`config.mk`:
```
export PLATFORM = ihp-sg13g2
export DESIGN_NAME = uart_rx_frame_ctrl
export DESIGN_NICKNAME = d
export VERILOG_FILES = /design/src/rtl/uart_rx_frame_ctrl.sv
export SDC_FILE = /design/constraint.sdc
export NUM_CORES = 1
export LEC_CHECK = 0
export ABC_CLOCK_PERIOD_IN_PS = 1500
export BUFFER_PORTS_ARGS = -buffer_cell sg13g2_buf_2
export CAP_MARGIN = 20
export CORE_AREA = 18 18 98 101
export CTS_CLUSTER_SIZE = 6
export DETAILED_ROUTE_END_ITERATION = 10
export DIE_AREA = 0 0 116 119
export PLACE_DENSITY_LB_ADDON = 0.3
export SLEW_MARGIN = 5
export SYNTH_ARGS = -nofsm -noshare
export SYNTH_HDL_FRONTEND = slang
export SYNTH_SLANG_ARGS = --single-unit
export TNS_END_PERCENT = 5
```
`constraint.sdc`:
```
create_clock -name CLK -period 1.5 [get_ports CLK]
set_clock_uncertainty 0.05 [all_clocks]
set_input_delay 0.225 -clock CLK [delete_from_list [all_inputs] [get_ports CLK]]
set_output_delay 0.225 -clock CLK [all_outputs]
set_load 0.005 [all_outputs]
```
`src/rtl/uart_rx_frame_ctrl.sv`:
```
// UART receive frame controller: majority-samples RX_IN at mid-bit, checks
// start/parity/stop and deserializes an LSB-first byte onto P_DATA.
//
//   state  | meaning
//   IDLE   | line idle, waiting for a low level on RX_IN
//   START  | start bit, rejected as a glitch if it samples high
//   DATA   | payload bits, shifted in LSB first
//   PARITY | parity bit, compared against the latched parity type
//   STOP   | stop bit, byte published here if the frame is clean
module uart_rx_frame_ctrl #(
  parameter int DATA_WIDTH = 8
) (
  input  logic                  CLK,
  input  logic                  RST,
  input  logic                  RX_IN,
  input  logic                  PAR_EN,
  input  logic                  PAR_TYP,
  input  logic [5:0]            Prescale,
  input  logic [4:0]            edge_cnt,
  input  logic [3:0]            bit_cnt,
  output logic                  edge_cnt_en,
  output logic [DATA_WIDTH-1:0] P_DATA,
  output logic                  data_valid,
  output logic                  par_err,
  output logic                  stp_err,
  output logic                  strt_glitch
);

  typedef enum logic [2:0] {IDLE, START, DATA, PARITY, STOP} state_t;

  state_t                state;
  logic [DATA_WIDTH-1:0] shift;
  logic                  s0, s1, s2;
  logic                  par_en_q, par_typ_q;

  logic [5:0] mid;
  logic [5:0] edge_w;
  logic       decide;
  logic       last_edge;
  logic       bit_val;
  logic       par_exp;

  assign mid       = {1'b0, Prescale[5:1]};
  assign edge_w    = {1'b0, edge_cnt};
  assign decide    = (edge_w == mid + 6'd2);
  assign last_edge = (edge_w == Prescale - 6'd1);
  assign bit_val   = (s0 & s1) | (s0 & s2) | (s1 & s2);
  // Odd parity expects the XNOR of the payload, i.e. XOR flipped by PAR_TYP.
  assign par_exp   = (^shift) ^ par_typ_q;

  assign edge_cnt_en = (state != IDLE);

  always_ff @(posedge CLK or negedge RST) begin
    if (!RST) begin
      s0 <= 1'b0;
      s1 <= 1'b0;
      s2 <= 1'b0;
    end else begin
      if (edge_w == mid - 6'd1) s0 <= RX_IN;
      if (edge_w == mid)        s1 <= RX_IN;
      if (edge_w == mid + 6'd1) s2 <= RX_IN;
    end
  end

  always_ff @(posedge CLK or negedge RST) begin
    if (!RST) begin
      state       <= IDLE;
      shift       <= '0;
      P_DATA      <= '0;
      data_valid  <= 1'b0;
      par_err     <= 1'b0;
      stp_err     <= 1'b0;
      strt_glitch <= 1'b0;
      par_en_q    <= 1'b0;
      par_typ_q   <= 1'b0;
    end else begin
      data_valid  <= 1'b0;
      strt_glitch <= 1'b0;
      case (state)
        IDLE: begin
          if (!RX_IN) begin
            state     <= START;
            par_err   <= 1'b0;
            stp_err   <= 1'b0;
            par_en_q  <= PAR_EN;
            par_typ_q <= PAR_TYP;
          end
        end
        START: begin
          if (decide && bit_val) begin
            strt_glitch <= 1'b1;
            state       <= IDLE;
          end else if (last_edge && bit_cnt == 4'd0) begin
            state <= DATA;
          end
        end
        DATA: begin
          if (decide) shift <= {bit_val, shift[DATA_WIDTH-1:1]};
          if (last_edge && bit_cnt == 4'(DATA_WIDTH))
            state <= par_en_q ? PARITY : STOP;
        end
        PARITY: begin
          if (decide) par_err <= (bit_val != par_exp);
          if (last_edge) state <= STOP;
        end
        STOP: begin
          // Leave mid-stop so a back-to-back start edge is not missed.
          if (decide) begin
            stp_err <= ~bit_val;
            if (bit_val && !par_err) begin
              P_DATA     <= shift;
              data_valid <= 1'b1;
            end
            state <= IDLE;
          end
        end
        default: state <= IDLE;
      endcase
    end
  end

endmodule

```
* Word-level counts from Yosys, hierarchy flattened *
Index checks and enable logic that the tools add are counted.

storage, ports and cells
  output and inout bits = 13
  logic and storage cells = 76
  bits in writable memories = 0
  bits in latches = 0
  memories kept = 0
  bits of input ports = 20
  ROM bits = 0
  flip-flop bits (word level) = 28

operators by class
  divide/modulo/power cells = 0
  add/subtract/negate cells = 4
  reduce and logical (&&, ||, !) cells = 17
  $lt $le $gt $ge = 0
  muxes and demuxes = 18
  bitwise gates (word level) = 8
  equality and inequality tests = 17
  multiply operators = 0
  shifts and indexed selects = 0

operators with widths
  cell                                                  number
  equality test 5 x 6 -> 1 bit                          4
  two-way mux 3 bit                                     7
  case mux 3 bit (5 select lines)                       1
  inequality test 2 bit (second input constant)         5
  AND reduction 3 bit                                   3
  two-way mux 1 bit                                     8
  parity 8 bit                                          1
  adder 5 x 1 -> 6 bit (second input constant)          1
  adder 5 x 2 -> 6 bit (second input constant)          1
  equality test 3 x 2 -> 1 bit (second input constant)  2
  subtractor 5 x 1 -> 6 bit (second input constant)     1
  subtractor 6 x 1 -> 6 bit (second input constant)     1
  equality test 5 bit                                   1
  AND reduction 5 bit                                   1
  equality test 4 bit (second input constant)           1
  logical AND 1 bit                                     4
  zero test 4 bit                                       1
  case mux 1 bit (2 select lines)                       2
  AND reduction 2 bit                                   2
  nonzero test 2 bit                                    2
  bitwise AND 1 bit                                     3
  equality test 3 x 1 -> 1 bit (second input constant)  1
  equality test 3 bit (second input constant)           1
  zero test 3 bit                                       1
  7 further kinds                                       9

* Depth between registers and ports, before layout *
Gate-level depths: netlist (run 1).

  depth in word-level cells = 7
  depth in mapped cells = 8
  depth with buffers taken out = 7

* Worst setup path before layout (run 1) *
OpenSTA, ideal clock, no wires.

  path type = input to register
  start = input Prescale[2]
  end = register P_DATA[0]
  library setup time = 118 ps
  arrival time = 1279 ps
  stages on the path = 8
  buffers on the path = 2
  path slack = 53 ps
  required time = 1332 ps
  path through = buf_8 -> and2_1 -> o21ai_1 -> a221oi_1 -> nand4_1 -> or3_1 -> buf_8 -> mux2_1

between the ends
  longest elaborated chain between the ends = 3

RTL lines
  what                           line  source
  start, declared                18    input logic [5:0] Prescale,
  adder 5 x 2 -> 6 bit           45    assign decide = (edge_w == mid + 6'd2);
  equality test 5 x 6 -> 1 bit   45
  AND reduction 3 bit (no line)  --
  end signal, assigned           111   P_DATA <= shift;
  end, declared                  22    output logic [DATA_WIDTH-1:0] P_DATA,

Every way passes these cells.
A chain may end at the register's enable or synchronous reset.

* Final worst setup path (run 1) *
  start = input Prescale[5]
  end = register shift[3]

between the ends
  longest elaborated chain between the ends = 3

RTL lines
  what                           line  source
  adder 5 x 2 -> 6 bit           45
  equality test 5 x 6 -> 1 bit   45
  AND reduction 2 bit (no line)  --
  end signal, assigned           98    if (decide) shift <= {bit_val, shift[DATA_WIDTH-1:1]};
  end, declared                  32    logic [DATA_WIDTH-1:0] shift;

Every way passes these cells.

==> results.py, run 1 <==
metrics = {
    "cts": {
        "h-tree-depth": 2,
        "cts_root_buf": "buf_4",
        "cts_hold_buffers": 0,
        "post-cts-setup-buffers": 0,
        "cts_resized": 0,
        "cts_tree": "done",
        "path_clk_slew_ns": 0.05,
        "clk_latency_ns": 0.19,
        "cts_buffer_depth": 2,
        "cts_buffers": 5,
        "cts_sinks": 28,
    },
    "cells_and_area": {
        "largestRegisters": "P_DATA (8), shift (8), state (3)",
        "syn_to_final_growth_pct": 14.89,
        "layout-drive-gt1-share_pct": 17.36,
        "final_common_cell": "buf_2",
        "diodes": 0,
        "mostFrequentLayoutCells": "buf_2, dfrbpq_1, mux2_1, buf_1, inv_1",
        "finish.net_count": 264,
    },
    "synthesis": {
        "ys.warnings.count": 1,
        "syn_avg_cell_area_um2": 16.68,
        "syn-num-nets": 207,
        "netlist_area_um2": 3119,
        "ys_seq_elements": 28,
        "syn_inst": 187,
        "yosysUniqueCellTypes": 29,
        "ys_seq_area_share_pct": 43.98,
    },
    "worst_setup_path": {
        "cp.depth": 8,
        "cp_top_family": "simple AND/OR/NAND/NOR gates",
        "crit_fanout": 8,
        "path_buf_inv": 2,
        "max_stage_delay_ns": 0.25,
        "crit_end": "shift[3]$_DFFE_PN0P_",
        "worstPathRequired_ns": 1.53,
        "cp_cell_sequence": "buf_2 -> xnor2_1 -> o21ai_1 -> a221oi_1 -> buf_1 -> nand3_1 -> or2_1 -> mux2_1",
        "arrival_ns": 1.36,
        "cp-start-kind": "input pin",
        "critPathKind": "input pin to register",
        "crit_start": "Prescale[5]",
        "end_kind": "register",
        "ff2ff_setup_slack_ns": 0.35,
        "rr_startpoint": "s2$_DFFE_PN0P_",
        "slowest_stage": "or2_1",
        "r2r_cells": 6,
        "reg2reg_to": "P_DATA[7]$_DFFE_PN0P_",
    },
    "grt": {
        "grt_start_max_net_pins": 9,
        "grt_pass1_wl_um": 8740,
        "grt_pass1_vias": 1512,
        "grt_usage_pct": 5.531,
        "grt.overflow.total": 0,
        "grt_antenna_before_repair": 0,
    },
    "floorplanning": {
        "num_rows": 21,
        "initial_core_util_pct": 49.31,
        "die_h_um": 119,
        "die-area_um2": 13800,
        "core_um2": 6325,
        "die_w_um": 116,
        "ios": 33,
        "tap_cells": 0,
    },
    "timing": {
        "slew_headroom_pct": 90.58,
        "worstMarginPinSlew_ns": 0.2362,
        "drv_fanout": 0,
        "fmax_ghz": 0.7551,
        "post-route-period-util_pct": 88.29,
        "setup_viol": 0,
        "rsz0062_at_grt": "no",
        "finalCriticalPeriod_ns": 1.324,
        "slew_violations": 0,
        "tns_ns": 0,
        "finalHoldViolations": 0,
    },
    "placed_design": {
        "io_buffers": 32,
        "place_congestion": 0.5074,
        "dp_hpwl_um": 4237,
    },
    "pwr": {
        "power.density_nw_per_um2": 564.3,
        "internal_power_mw": 1.549,
        "p_switching_uw": 472.9,
        "power.total_mw": 2.022,
        "sequentialPowerShare_pct": 61.1,
        "ir_drop_mv": 4.152,
        "comb_power_share_pct": 25.6,
        "power.share.switching_pct": 23.39,
        "p_leak_nw": 189.7,
        "p_clk_share_pct": 13.3,
    },
    "drt": {
        "drt-vias-per-instance": 5.938,
        "wl_per_cell_um": 21.60,
        "ant_nets": 0,
        "metal2Wirelength_um": 2917,
        "wl_um": 5228,
        "wl_metal3_um": 2200,
        "first_iter_violations": 101,
        "num_vias": 1437,
        "drt_first_pass_iters": 4,
        "wl_metal4_um": 110,
        "drcViolationCount": 0,
    },
    "job": {
        "cap_violations": 0,
    },
    "min_path": {
        "hold_path_class": "input pin to register",
    },
    "outcome": {
        "status": "completed",
    },
}
==> cells in the mapped netlist <==
cell type  count  area share, %
xor2_1         4            1.9
buf_4          1           0.47
mux2_1        20             12
or3_1          3            1.2
nor2b_1        5            1.5
or2_1          2           0.58
nor3_1        10            2.9
o21ai_1       16            4.7
a22oi_1        4            1.4
nand2_1       10            2.3
nand3b_1       3            1.2
or4_2          1           0.52
a21o_1         4            1.6
and2_1         3           0.87
nand2b_1       9            2.6
nor2_1         9            2.1
and3_1         1           0.41
nand3_1        4            1.2
inv_1         17            3.0
or4_1          2           0.93
buf_1          2           0.47
a221oi_1       5            2.3
xnor2_1       11            5.1
nor4_1         3            1.0
nor2b_2        1           0.41
dfrbpq_1      28             44
buf_8          2            1.5
nand4_1        3            1.0
a21oi_1        4            1.2
==> power by group through the flow <==
stage                     clock network (mW)  registers, mW  logic, mW
after floorplan                            0           1.23      0.384
after global placement                     0           1.25      0.513
after detailed placement                   0           1.25      0.520
after CTS                              0.280           1.24      0.519
after global routing                   0.307           1.25      0.589
final                                  0.268           1.24      0.518
==> cells by family (layout without fill, tap and decap cells) <==
family	after synthesis	count (layout)	synth area share, %
and+or+nand+nor	69	69	20.83
AOI/OAI and AO/OA	33	33	11.16
DFF	28	28	43.98
buffers and inverters	22	77	5.410
muxes	20	20	11.64
xor gates and xnor gates	15	15	6.981
==> worst min-delay path, stage by stage <==
cell	delay, ns
buf_2	0.06
nand2_1	0.03
o21ai_1	0.04
==> cell type report <==
type / instances / area (um^2)
Inverter: 17 / 92.53
Fill cell: 348 / 2742
Multi-Input combinational cell: 137 / 1579
Timing Repair Buffer: 55 / 468.1
Sequential cell: 28 / 1372
Clock buffer: 5 / 72.58
==> layer usage <==
metal,vias up,part of all wire (%),GRT usage [%]
Metal3,14,42,8.030
Metal5,-,0,0
Metal1,785,-,-
Metal4,0,2.1,0
Metal2,638,56,15.14
==> worst min-delay path by stage <==
stage	start	to	cells past startpoint
after floorplan	par_err$_DFFE_PN0P_	par_err$_DFFE_PN0P_	2
after global placement	P_DATA[3]$_DFFE_PN0P_	P_DATA[3]$_DFFE_PN0P_	1
after detailed placement	P_DATA[2]$_DFFE_PN0P_	P_DATA[2]$_DFFE_PN0P_	1
after CTS	PAR_EN	par_en_q$_DFFE_PN0P_	3
after global routing	PAR_EN	par_en_q$_DFFE_PN0P_	3
final	PAR_EN	par_en_q$_DFFE_PN0P_	3
==> through the flow <==
step           instances  setup WS [ns]  utilization, %  hold WS, ns  area, um^2
2_1_floorplan        187        0.05330               -       0.2388        3119
3_3_place_gp         237      -0.002944           55.51       0.2578        3511
3_5_place_dp         237       -0.02348           55.51       0.2600        3511
4_1_cts              242         0.1877           56.66       0.1275        3583
5_1_grt              242        0.05820           56.66       0.1375        3583
6_report             242         0.1757           56.66       0.1363        3583
Note: power is estimated with default switching activity, not from simulation.
==> run 2, diff against run 1 <==
- ABC_CLOCK_PERIOD_IN_PS: 1500 -> 1400
- CORE_AREA: 18 18 98 101 -> 18 18 95 98
- DIE_AREA: 0 0 116 119 -> 0 0 113 116
- PLACE_DENSITY: unset -> 0.89
- PLACE_DENSITY_LB_ADDON: 0.3 -> unset
- clock period: 1.5 -> 1.4 ns (I/O delays scaled with it)
==> results.py, run 2 (same netlist as run 1, synthesis figures left out) <==
metrics = {
    "cts": {
        "cts_sinks": 28,
        "cts_buffer_depth": 2,
        "path_clk_slew_ns": 0.05,
        "clk_latency_ns": 0.20,
        "h-tree-depth": 2,
        "cts_buffers": 5,
        "cts_root_buf": "buf_4",
        "cts_tree": "done",
        "post-cts-setup-buffers": 0,
    },
    "worst_setup_path": {
        "worstPathRequired_ns": 1.42,
        "arrival_ns": 1.34,
        "ff2ff_setup_slack_ns": 0.24,
        "crit_fanout": 4,
        "cp-start-kind": "input pin",
        "critPathKind": "input pin to register",
        "end_kind": "register",
    },
    "drt": {
        "ant_nets": 0,
        "drt-vias-per-instance": 5.890,
        "first_iter_violations": 137,
        "drt_first_pass_iters": 4,
        "num_vias": 1549,
        "wl_per_cell_um": 21.03,
        "wl_um": 5531,
        "drcViolationCount": 0,
    },
    "grt": {
        "grtUsagemetal4_pct": 0.1408,
        "grt_usage_pct": 5.982,
        "grt_pass1_vias": 1565,
        "use_metal2_pct": 15.66,
        "use_metal3_pct": 8.816,
        "grt_pass1_wl_um": 8964,
        "grt_antenna_before_repair": 0,
        "grt-busiest-layer": "Metal2",
        "grt.overflow.total": 0,
        "grt_start_max_net_pins": 9,
    },
    "placed_design": {
        "place_area_um2": 3701,
        "place_congestion": 0.4957,
        "io_buffers": 32,
        "dp_hpwl_um": 4623,
        "place_ws_ns": -0.1377,
    },
    "floorplanning": {
        "die-area_um2": 13110,
        "initial_core_util_pct": 54.06,
        "die_h_um": 116,
        "tap_cells": 0,
        "die_w_um": 113,
        "ios": 33,
        "core_um2": 5770,
        "num_rows": 20,
    },
    "cells_and_area": {
        "num-fill-cells": 300,
        "post-route-util_pct": 66.10,
        "multi_input_area_um2": 1618,
        "mostFrequentLayoutCells": "buf_2, buf_1, dfrbpq_1",
        "diodes": 0,
        "syn_to_final_growth_pct": 22.28,
        "finish.net_count": 285,
        "layout-drive-gt1-share_pct": 19.77,
        "final_common_cell": "buf_2",
        "largestRegisters": "P_DATA (8), shift (8), state (3)",
        "seq_area_um2": 1372,
        "final_design_area_no_fill_um2": 3814,
    },
    "timing": {
        "setup_viol": 0,
        "slew_headroom_pct": 91.83,
        "fin_hold_ws_ns": 0.1178,
        "finalHoldViolations": 0,
        "tns_ns": 0,
        "drv_fanout": 0,
        "fmax_ghz": 0.7561,
        "slew_violations": 0,
        "worstMarginPinSlew_ns": 0.2048,
        "finalCriticalPeriod_ns": 1.323,
        "fin_ws_ns": 0.07745,
        "post-route-period-util_pct": 94.47,
    },
    "pwr": {
        "p_leak_nw": 141.2,
        "power.density_nw_per_um2": 581.4,
        "ir_drop_mv": 3.771,
    },
    "job": {
        "cap_violations": 0,
    },
    "min_path": {
        "hold_path_class": "input pin to register",
    },
    "outcome": {
        "status": "completed",
    },
}
## run 2: cell types whose count changed in the layout (fill, tap and decap cells not counted), sizes merged
cell	previous run	this run
buf	60	81
## run 2: worst max-delay path: stages
cell     delay [ns]
buf_2          0.07
buf_2          0.09
or4_2          0.27
nor4_2         0.12
nor3_2         0.07
or3_1          0.16
a22oi_1        0.16
nand2_2        0.09
o21ai_1        0.10
## run 2: cell type report
type                    instances  area share, %
flip-flops and latches         28          35.97
inverters                      17          2.426
clock buffers                   5          1.903
multi-input cells             137          42.44
repair buffers                 76          17.27
## run 2: path summary, 6_finish.rpt
| check | from | end | depth (start not counted) |
|---|---|---|---|
| max in group asynchronous | RST | shift[6]$_DFFE_PN0P_ | 2 |
| min in group asynchronous | RST | P_DATA[2]$_DFFE_PN0P_ | 1 |
| max reg2reg | s1$_DFFE_PN0P_ | P_DATA[3]$_DFFE_PN0P_ | 6 |
| min | PAR_EN | par_en_q$_DFFE_PN0P_ | 3 |
| min reg2reg | P_DATA[2]$_DFFE_PN0P_ | P_DATA[2]$_DFFE_PN0P_ | 1 |
| max | Prescale[3] | state[2]$_DFFE_PN0P_ | 9 |
## run 2: power by group
part | internal, mW | switching, mW
combinational | 0.287 | 0.306
sequential | 1.26 | 0.0741
clock | 0.132 | 0.161
## run 2: metrics by stage
stage / std cells / total power, mW
3_5_place_dp: 258 / 1.922
2_1_floorplan: 187 / 1.729
6_report: 263 / 2.217
5_1_grt: 263 / 2.332
4_1_cts: 263 / 2.208
3_3_place_gp: 258 / 1.893
## run 2: what timing repair did
| action | in CTS | in global routing |
|---|---|---|
| endpoints found under the setup margin | 0 | 3 |
| hold endpoints to repair | 0 | 0 |
| hold buffers | 0 | 0 |
| resized for setup | 0 | 5 |
## run 2: per-layer routing
layer   up-vias  wire [um]
Metal5        -          0
Metal4        0        237
Metal3       52       2301
Metal2      661       2992
Metal1      836          -
==> run 3, diff against run 2 <==
- ABC_CLOCK_PERIOD_IN_PS: 1400 -> 1550
- CORE_AREA: 18 18 95 98 -> 18 18 110 86
- DIE_AREA: 0 0 113 116 -> 0 0 128 104
- PLACE_DENSITY: 0.89 -> 0.78
- clock period: 1.4 -> 1.55 ns (I/O delays scaled with it)
==> results.py, run 3 (same netlist as run 1, synthesis figures left out) <==
metrics = {
    "grt": {
        "grt_usage_pct": 6.203,
        "grt_pass1_vias": 1596,
        "grt_start_max_net_pins": 9,
        "grt_pass1_wl_um": 9482,
        "grt_antenna_before_repair": 0,
        "grt.overflow.total": 0,
    },
    "worst_setup_path": {
        "cp_top_family": "simple AND/OR/NAND/NOR gates",
        "max_stage_delay_ns": 0.26,
        "slowest_stage": "or4_2",
        "critPathKind": "input pin to register",
        "cp-start-kind": "input pin",
        "cp_cell_sequence": "buf_2 -> buf_1 -> or4_2 -> nor4_1 -> nor3_1 -> or3_1 -> a22oi_1 -> nand2_1 -> o21ai_1",
        "end_kind": "register",
        "crit_fanout": 4,
        "worstPathRequired_ns": 1.57,
        "arrival_ns": 1.45,
        "path_buf_inv": 2,
    },
    "pwr": {
        "p_clk_share_pct": 13.0,
        "comb_power_share_pct": 25.9,
        "p_switching_uw": 475.4,
        "internal_power_mw": 1.497,
        "power.density_nw_per_um2": 547.4,
        "p_leak_nw": 161.7,
        "ir_drop_mv": 3.883,
        "power.share.switching_pct": 24.10,
        "sequentialPowerShare_pct": 61.1,
    },
    "placed_design": {
        "dp_hpwl_um": 4717,
        "io_buffers": 32,
        "place_congestion": 0.4777,
        "place_area_um2": 3531,
    },
    "timing": {
        "slew_violations": 0,
        "drv_fanout": 0,
        "slew_headroom_pct": 90.09,
        "post-route-period-util_pct": 92.46,
        "worstMarginPinSlew_ns": 0.2484,
        "setup_viol": 0,
        "fmax_ghz": 0.6978,
        "rsz0062_at_grt": "no",
        "finalCriticalPeriod_ns": 1.433,
        "finalHoldViolations": 0,
    },
    "floorplanning": {
        "ios": 33,
        "die-area_um2": 13310,
        "num_rows": 17,
        "die_h_um": 104,
        "initial_core_util_pct": 52.94,
        "die_w_um": 128,
        "core_um2": 5891,
        "tap_cells": 0,
    },
    "cts": {
        "path_clk_slew_ns": 0.05,
        "cts_resized": 0,
        "cts_sinks": 28,
        "cts_tree": "done",
        "cts_hold_buffers": 0,
        "h-tree-depth": 2,
        "cts_buffer_depth": 2,
        "cts_root_buf": "buf_4",
        "cts_buffers": 5,
        "clk_latency_ns": 0.19,
        "post-cts-setup-buffers": 0,
    },
    "outcome": {
        "status": "completed",
    },
    "drt": {
        "ant_nets": 0,
        "drt-vias-per-instance": 6.160,
        "drcViolationCount": 0,
        "drt_first_pass_iters": 4,
        "wl_um": 5693,
        "wl_per_cell_um": 23.43,
        "first_iter_violations": 96,
        "num_vias": 1497,
    },
    "cells_and_area": {
        "diodes": 0,
        "final_common_cell": "buf_2",
        "final_design_area_no_fill_um2": 3603,
        "finish.net_count": 265,
        "mostFrequentLayoutCells": "buf_2, dfrbpq_1, buf_1",
        "post-route-util_pct": 61.16,
        "syn_to_final_growth_pct": 15.53,
        "layout-drive-gt1-share_pct": 16.87,
        "largestRegisters": "P_DATA (8), shift (8), state (3)",
    },
    "min_path": {
        "hold_path_class": "input pin to register",
    },
    "job": {
        "cap_violations": 0,
    },
}
[run 3: per-layer routing]
metal   global-route usage [%]  wire length, um
Metal5                       0                0
Metal2                   14.51             2866
Metal3                   10.69             2678
Metal4                       0              148
[run 3: worst register-to-register path, stage delays in order, from the launching register on]
cell and delay, ns:
dfrbpq_1 0.22, inv_1 0.07, a21oi_1 0.20, nand4_1 0.20
or3_1 0.21, buf_4 0.12, mux2_1 0.14
[run 3: layout make-up]
cell class | count | area (um^2)
Fill cell | 312 | 2288
Timing Repair Buffer | 56 | 488.1
Sequential cell | 28 | 1372
Multi-Input combinational cell | 137 | 1579
Inverter | 17 | 92.53
Clock buffer | 5 | 72.58
[run 3: worst paths after layout]
kind                       slack (ns)                     to  depth (start not counted)                  start
max                              0.12   state[0]$_DFFE_PN0P_                          9            Prescale[3]
min reg2reg                      0.27  P_DATA[2]$_DFFE_PN0P_                          1  P_DATA[2]$_DFFE_PN0P_
min                              0.14   par_en_q$_DFFE_PN0P_                          3                 PAR_EN
max in group asynchronous        0.93         s2$_DFFE_PN0P_                          2                    RST
min in group asynchronous        0.23   shift[6]$_DFFE_PN0P_                          1                    RST
max reg2reg                      0.23  P_DATA[3]$_DFFE_PN0P_                          6         s2$_DFFE_PN0P_
[run 3: power groups by stage]
stage | registers [mW] | clock network (mW) | logic, mW
2_1_floorplan | 1.19 | 0 | 0.372
3_3_place_gp | 1.22 | 0 | 0.491
3_5_place_dp | 1.22 | 0 | 0.506
4_1_cts | 1.20 | 0.268 | 0.510
5_1_grt | 1.21 | 0.293 | 0.567
6_report | 1.20 | 0.256 | 0.512
[run 3: through the flow]
step           total power [mW]  hold slack, ns  instances  setup WS (ns)  setup TNS (ns)
6_report                  1.972          0.1433        243         0.1169               0
5_1_grt                   2.075          0.1395        243        0.06826               0
4_1_cts                   1.982          0.1343        243         0.1470               0
3_5_place_dp              1.723          0.2591        238       -0.05979         -0.1432
3_3_place_gp              1.707          0.2482        238        0.03803               0
2_1_floorplan             1.562          0.2388        187        0.09580               0
